File: src/rtl/debug_dump_tx.sv
// -----------------------------------------------------------------------------
// debug_dump_tx
//   Transmit side of the MIPS debug link. On request it serializes a snapshot
//   of the PC, the register file and data memory over a UART line (8N1):
//     0xA5 | PC | REG[0..NUM_REGISTERS-1] | MEM[0..MEM_SIZE-1] | 0x5A
//   Words go least-significant byte first; bytes go LSB first.
//
// Ports
//   i_clk        clock, all logic on the rising edge
//   i_rst        asynchronous reset, active low
//   i_start      dump request, sampled only while idle
//   i_pc         PC value, captured on the start-accept edge
//   o_reg_addr   register-file read address
//   i_reg_data   register read data (combinational from o_reg_addr)
//   o_mem_addr   data-memory read address (word index)
//   i_mem_data   memory read data (combinational from o_mem_addr)
//   o_uart_tx    serial line, idle high
//   o_busy       high from start accept until frame end (stalls the CPU)
//   o_done       one-cycle pulse at frame end
//   o_dbg_state  current word-level FSM state
//
// Start/busy/done handshake: i_start is a level request sampled only in IDLE;
// the accepting edge raises o_busy for the next cycle. Requests seen while
// busy or in DONE are dropped, not queued. o_done and the fall of o_busy
// coincide in the single DONE cycle, which is always followed by at least one
// IDLE cycle.
// -----------------------------------------------------------------------------
module debug_dump_tx #(
    parameter int SIZE          = 32,
    parameter int NUM_REGISTERS = 32,
    parameter int MEM_SIZE      = 64,
    parameter int ADDR_WIDTH    = $clog2(MEM_SIZE),
    parameter int CLKS_PER_BIT  = 2604
) (
    input  logic                  i_clk,
    input  logic                  i_rst,
    input  logic                  i_start,
    input  logic [SIZE-1:0]       i_pc,
    output logic [4:0]            o_reg_addr,
    input  logic [SIZE-1:0]       i_reg_data,
    output logic [ADDR_WIDTH-1:0] o_mem_addr,
    input  logic [SIZE-1:0]       i_mem_data,
    output logic                  o_uart_tx,
    output logic                  o_busy,
    output logic                  o_done,
    output logic [2:0]            o_dbg_state
);

    localparam int CW    = $clog2(CLKS_PER_BIT);
    localparam int BYTES = SIZE / 8;
    localparam int BW    = (BYTES > 1) ? $clog2(BYTES) : 1;

    localparam logic [CW-1:0]         CLK_LAST  = CW'(CLKS_PER_BIT - 1);
    localparam logic [BW-1:0]         BYTE_LAST = BW'(BYTES - 1);
    localparam logic [4:0]            REG_LAST  = 5'(NUM_REGISTERS - 1);
    localparam logic [ADDR_WIDTH-1:0] MEM_LAST  = ADDR_WIDTH'(MEM_SIZE - 1);

    localparam logic [2:0] S_IDLE = 3'd0;
    localparam logic [2:0] S_HDR  = 3'd1;
    localparam logic [2:0] S_PC   = 3'd2;
    localparam logic [2:0] S_LOAD = 3'd3;
    localparam logic [2:0] S_WORD = 3'd4;
    localparam logic [2:0] S_TRL  = 3'd5;
    localparam logic [2:0] S_DONE = 3'd6;

    logic [2:0]            state_q,     state_d;
    logic [CW-1:0]         clk_cnt_q,   clk_cnt_d;
    logic [3:0]            bit_cnt_q,   bit_cnt_d;    // 0 start, 1..8 data, 9 stop
    logic [BW-1:0]         byte_idx_q,  byte_idx_d;
    logic [SIZE-1:0]       word_q,      word_d;       // current byte sits in [7:0]
    logic [SIZE-1:0]       pc_q,        pc_d;
    logic [4:0]            reg_addr_q,  reg_addr_d;
    logic [ADDR_WIDTH-1:0] mem_addr_q,  mem_addr_d;
    logic                  mem_phase_q, mem_phase_d;
    logic                  tx_q,        tx_d;

    always_comb begin
        state_d     = state_q;
        clk_cnt_d   = clk_cnt_q;
        bit_cnt_d   = bit_cnt_q;
        byte_idx_d  = byte_idx_q;
        word_d      = word_q;
        pc_d        = pc_q;
        reg_addr_d  = reg_addr_q;
        mem_addr_d  = mem_addr_q;
        mem_phase_d = mem_phase_q;
        tx_d        = tx_q;

        case (state_q)
            S_IDLE: begin
                tx_d = 1'b1;
                if (i_start) begin
                    pc_d       = i_pc;
                    word_d     = SIZE'(8'hA5);
                    state_d    = S_HDR;
                    clk_cnt_d  = '0;
                    bit_cnt_d  = 4'd0;
                    byte_idx_d = '0;
                    tx_d       = 1'b0;
                end
            end

            S_HDR, S_PC, S_WORD, S_TRL: begin
                if (clk_cnt_q != CLK_LAST) begin
                    clk_cnt_d = clk_cnt_q + CW'(1);
                end else begin
                    clk_cnt_d = '0;
                    if (bit_cnt_q != 4'd9) begin
                        // tx_d is the level of the bit being entered, so it
                        // leaves the flop aligned with the bit boundary.
                        bit_cnt_d = bit_cnt_q + 4'd1;
                        tx_d      = (bit_cnt_q == 4'd8) ? 1'b1 : word_q[bit_cnt_q[2:0]];
                    end else begin
                        bit_cnt_d = 4'd0;
                        case (state_q)
                            S_HDR: begin
                                state_d    = S_PC;
                                word_d     = pc_q;
                                byte_idx_d = '0;
                                tx_d       = 1'b0;
                            end
                            S_TRL: begin
                                state_d = S_DONE;
                                tx_d    = 1'b1;
                            end
                            default: begin
                                if (byte_idx_q != BYTE_LAST) begin
                                    byte_idx_d = byte_idx_q + BW'(1);
                                    word_d     = word_q >> 8;
                                    tx_d       = 1'b0;
                                end else begin
                                    // Word finished: advance the read address so
                                    // it is stable for the whole LOAD cycle.
                                    byte_idx_d = '0;
                                    tx_d       = 1'b1;
                                    state_d    = S_LOAD;
                                    if (state_q == S_WORD) begin
                                        if (!mem_phase_q) begin
                                            if (reg_addr_q == REG_LAST) begin
                                                reg_addr_d  = 5'd0;
                                                mem_phase_d = 1'b1;
                                            end else begin
                                                reg_addr_d = reg_addr_q + 5'd1;
                                            end
                                        end else if (mem_addr_q == MEM_LAST) begin
                                            mem_addr_d  = '0;
                                            mem_phase_d = 1'b0;
                                            state_d     = S_TRL;
                                            word_d      = SIZE'(8'h5A);
                                            tx_d        = 1'b0;
                                        end else begin
                                            mem_addr_d = mem_addr_q + ADDR_WIDTH'(1);
                                        end
                                    end
                                end
                            end
                        endcase
                    end
                end
            end

            S_LOAD: begin
                word_d     = mem_phase_q ? i_mem_data : i_reg_data;
                state_d    = S_WORD;
                clk_cnt_d  = '0;
                bit_cnt_d  = 4'd0;
                byte_idx_d = '0;
                tx_d       = 1'b0;
            end

            S_DONE: begin
                state_d = S_IDLE;
                tx_d    = 1'b1;
            end

            default: begin
                state_d = S_IDLE;
                tx_d    = 1'b1;
            end
        endcase
    end

    always_ff @(posedge i_clk or negedge i_rst) begin
        if (!i_rst) begin
            state_q     <= S_IDLE;
            clk_cnt_q   <= '0;
            bit_cnt_q   <= 4'd0;
            byte_idx_q  <= '0;
            word_q      <= '0;
            pc_q        <= '0;
            reg_addr_q  <= 5'd0;
            mem_addr_q  <= '0;
            mem_phase_q <= 1'b0;
            tx_q        <= 1'b1;
        end else begin
            state_q     <= state_d;
            clk_cnt_q   <= clk_cnt_d;
            bit_cnt_q   <= bit_cnt_d;
            byte_idx_q  <= byte_idx_d;
            word_q      <= word_d;
            pc_q        <= pc_d;
            reg_addr_q  <= reg_addr_d;
            mem_addr_q  <= mem_addr_d;
            mem_phase_q <= mem_phase_d;
            tx_q        <= tx_d;
        end
    end

    assign o_reg_addr  = reg_addr_q;
    assign o_mem_addr  = mem_addr_q;
    assign o_uart_tx   = tx_q;
    assign o_busy      = (state_q != S_IDLE) && (state_q != S_DONE);
    assign o_done      = (state_q == S_DONE);
    assign o_dbg_state = state_q;

endmodule
File: config.mk
export PLATFORM = ihp-sg13g2
export DESIGN_NAME = debug_dump_tx
export DESIGN_NICKNAME = d
export VERILOG_FILES = /design/src/rtl/debug_dump_tx.sv
export SDC_FILE = /design/constraint.sdc
export NUM_CORES = 1
export LEC_CHECK = 0
export ABC_AREA = 1
export BUFFER_PORTS_ARGS = -buffer_cell sg13g2_buf_2
export CORE_UTILIZATION = 55
export DETAILED_ROUTE_END_ITERATION = 12
export GPL_ROUTABILITY_DRIVEN = 0
export GPL_TIMING_DRIVEN = 0
export PLACE_DENSITY = 0.78
export SLEW_MARGIN = 20
export SYNTH_ARGS = -nofsm -noshare
export SYNTH_HDL_FRONTEND = slang
export SYNTH_SLANG_ARGS = --single-unit
File: constraint.sdc
create_clock -name i_clk -period 1.6 [get_ports i_clk]
set_input_delay 0.16 -clock i_clk [delete_from_list [all_inputs] [get_ports i_clk]]
set_output_delay 0.16 -clock i_clk [all_outputs]
set_load 0.05 [all_outputs]
==> results.toml <==
[logic_synthesis]
ys_seq_elements = 98
synth_comb_area_leader = "simple AND/OR/NAND/NOR gates"
muxShareOfSynthArea = 0.0491
synth_nets = 774
synth-main-ff-cell = "dfrbpq_1"
syn_inst = 675
ys_seq_area_frac = 0.464
yosysWarnings = 1
synth_common_cells = "nand2_1, dfrbpq_1, nand3_1"
yosys.area.top_type = "dfrbpq_1"
yosys.area_share.simple = 0.290
synthesis.area_mm2 = 0.0104
syn_area_per_cell_um2 = 15.3
synth_area_leaders = "dfrbpq_1, nand2_1, nand3_1, mux2_1, nand2_2"
ys_types = 31
synth_compound_area_frac = 0.0828
synth_xor_area_frac = 0.0182
synth_top_area_frac = 0.464
synth.most_common_cell = "nand2_1"

[power]
ir_worst_vdd_mv = 24.3
p_leak_uw = 0.422
p_per_area_mw_per_mm2 = 796

[sta]
slew_headroom = 0.889
setup_tns_ns = 0
fmax_ghz = 0.668
clock_skew_ns = 0.00609
period_share = 0.936
rsz0062_at_grt = "false"
finalSetupViolCount = 0
whs_ns = 0.0207
finalHoldViolCount = 0
min_period_ns = 1.50
worst_slew_pin_slew_ns = 0.278
drv_slew = 0
drv_fanout = 1

[worst_setup_path]
worst_path_max_delay_cell = "dfrbpq_2"
worst_path_most_repeated_cell = "buf_8"
worst-path-max-fanout = 8
slowest_delay_ns = 0.19
worstPathCellList = "buf_8 > nor2_2 > nand2_2 > nand3_1 > buf_8 > buf_4 > nand3_1 > buf_4 > nand3_1 > buf_8 > buf_16 > buf_8 > nand2_2 > nand2_1"
crit_type = "reg -> reg"
cp.required_ns = 1.82
cp-start-kind = "flop"
worstPathArrival_ns = 1.72
cp-end-kind = "flop"

[flow_run]
maxCapViolations = 0

[die]
die_area_mm2 = 0.0297
fp.coreArea_mm2 = 0.0181
chipHeight_um = 172
placementRows = 35
n_tap_cell = 0
ios = 116
initial_utilization = 0.572
die_w_um = 172

[layout]
fin_nets = 997
area_growth_pct = 24.6
num_antenna_cells = 0
drive_gt1_frac = 0.256
fill_cells = 833

[global_routing]
grt_pass1_vias = 5349
grt_usage = 0.104
grt_first_pass_wirelength_um = 34900
grt-ovfl-total = 0
antenna_found_initial = 0
grt_max_degree = 17

[detailed_routing]
wl_metal2_um = 12300
drc = 0
wl_metal4_um = 1330
wl_per_cell_um = 25.5
final_antenna_net_count = 0
wl_metal3_um = 9630
vias = 5450
via_per_inst = 5.99
drtIter0Drc = 289
first_pass_iters = 5
totalWireLength_um = 23200

[clock_tree]
tritoncts = "done"
root_buffer = "buf_4"
cts_sinks = 98
cts_max_level = 4
cts.path.max_buffers = 2
insertion_delay_ns = 0.34
path_clk_slew_ns = 0.04
numCtsBuffers = 17

[status]
violations = "max-fanout violations"
status = "finished with violations"

[min_path]
holdCritPathClass = "in -> reg"

[placed_design]
dp_hpwl_um = 18100
portBuffers = 115
power by group:
part | internal (uW) | switching, uW
sequential | 4440 | 304
combinational | 2000 | 2100
clock | 782 | 638
total | 7230 | 3050
per-layer routing:
metal   GRT usage  part of all wire
Metal3      0.158              0.41
Metal4    0.00322             0.057
Metal2      0.266              0.53
Metal5          0           0.00086
worst max-delay path, delay by kind of cell, from the launching register on:
family / cells / cell delay, ns
buffers and inverters: 7 / 0.66
DFF: 1 / 0.19
and+or+nand+nor: 7 / 0.54
registers in the layout, summed over array words and instances, names as in the netlist:
name	flops
word_q	32
o_mem_addr	6
o_uart_tx	1
bit_cnt_q	4
pc_q	32
mem_phase_q	1
o_dbg_state	3
byte_idx_q	2
o_reg_addr	5
clk_cnt_q	12
metrics by stage:
stage                     std cells  cell area, um^2  utilization  setup WS, ns  power [uW]
after floorplan                 675            10400            -         0.187        7530
after global placement          790            11400        0.630      -0.00990        8270
after global routing            910            12900        0.713       0.00508       10800
final                           910            12900        0.713         0.102       10300
after detailed placement        838            11700        0.649        -0.204        8530
after CTS                       881            12400        0.686        0.0129       10100
what timing repair did:
item | CTS | global route
resized for setup | 13 | 13
setup buffers | 5 | 7
pin swaps | 4 | 4
hold buffers | 7 | 22
hold endpoints to repair | 7 | 22
setup endpoints to repair | 29 | 37
cell type report:
| type | instances | area [um^2] | area share |
|---|---|---|---|
| Inverter | 55 | 332 | 0.0257 |
| Buffer | 39 | 666 | 0.0516 |
| Clock buffer | 17 | 392 | 0.0304 |
| Sequential cell | 98 | 4810 | 0.373 |
| Multi-Input combinational cell | 483 | 4570 | 0.354 |
| Clock inverter | 14 | 76.2 | 0.00591 |
| Timing Repair Buffer | 204 | 2060 | 0.160 |
layout by cell type, fill, tap and decap left out, drive strengths merged:
cell / n
inv: 69
xor2: 4
nand3b: 1
dfrbpq: 98
and2: 2
dlygate4sd3: 29
nand3: 68
and3: 2
xnor2: 9
nor2b: 5
nand2b: 14
nand2: 194
a21oi: 26
nor2: 41
o21ai: 44
buf: 231
mux2: 28
a22oi: 20
nor3: 20
nand4: 5
kinds of logic after synthesis:
family	Yosys count
AND/OR/NAND/NOR	352
flip-flops	98
buffers and inverters	94
AO/OA/AOI/OAI	90
multiplexers	28
XOR/XNOR	13
worst paths after layout:
path	slack, ns	to	start	cells after the start
max	0.10	word_q[28]	o_dbg_state[0]	14
max in group asynchronous	0.59	word_q[6]	i_rst	5
max reg2reg	0.10	word_q[28]	o_dbg_state[0]	14
min in group asynchronous	0.30	word_q[18]	i_rst	3
min	0.02	pc_q[1]	i_pc[1]	3
min reg2reg	0.29	word_q[4]	word_q[4]	2
Note: power is estimated with default switching activity, not from simulation.
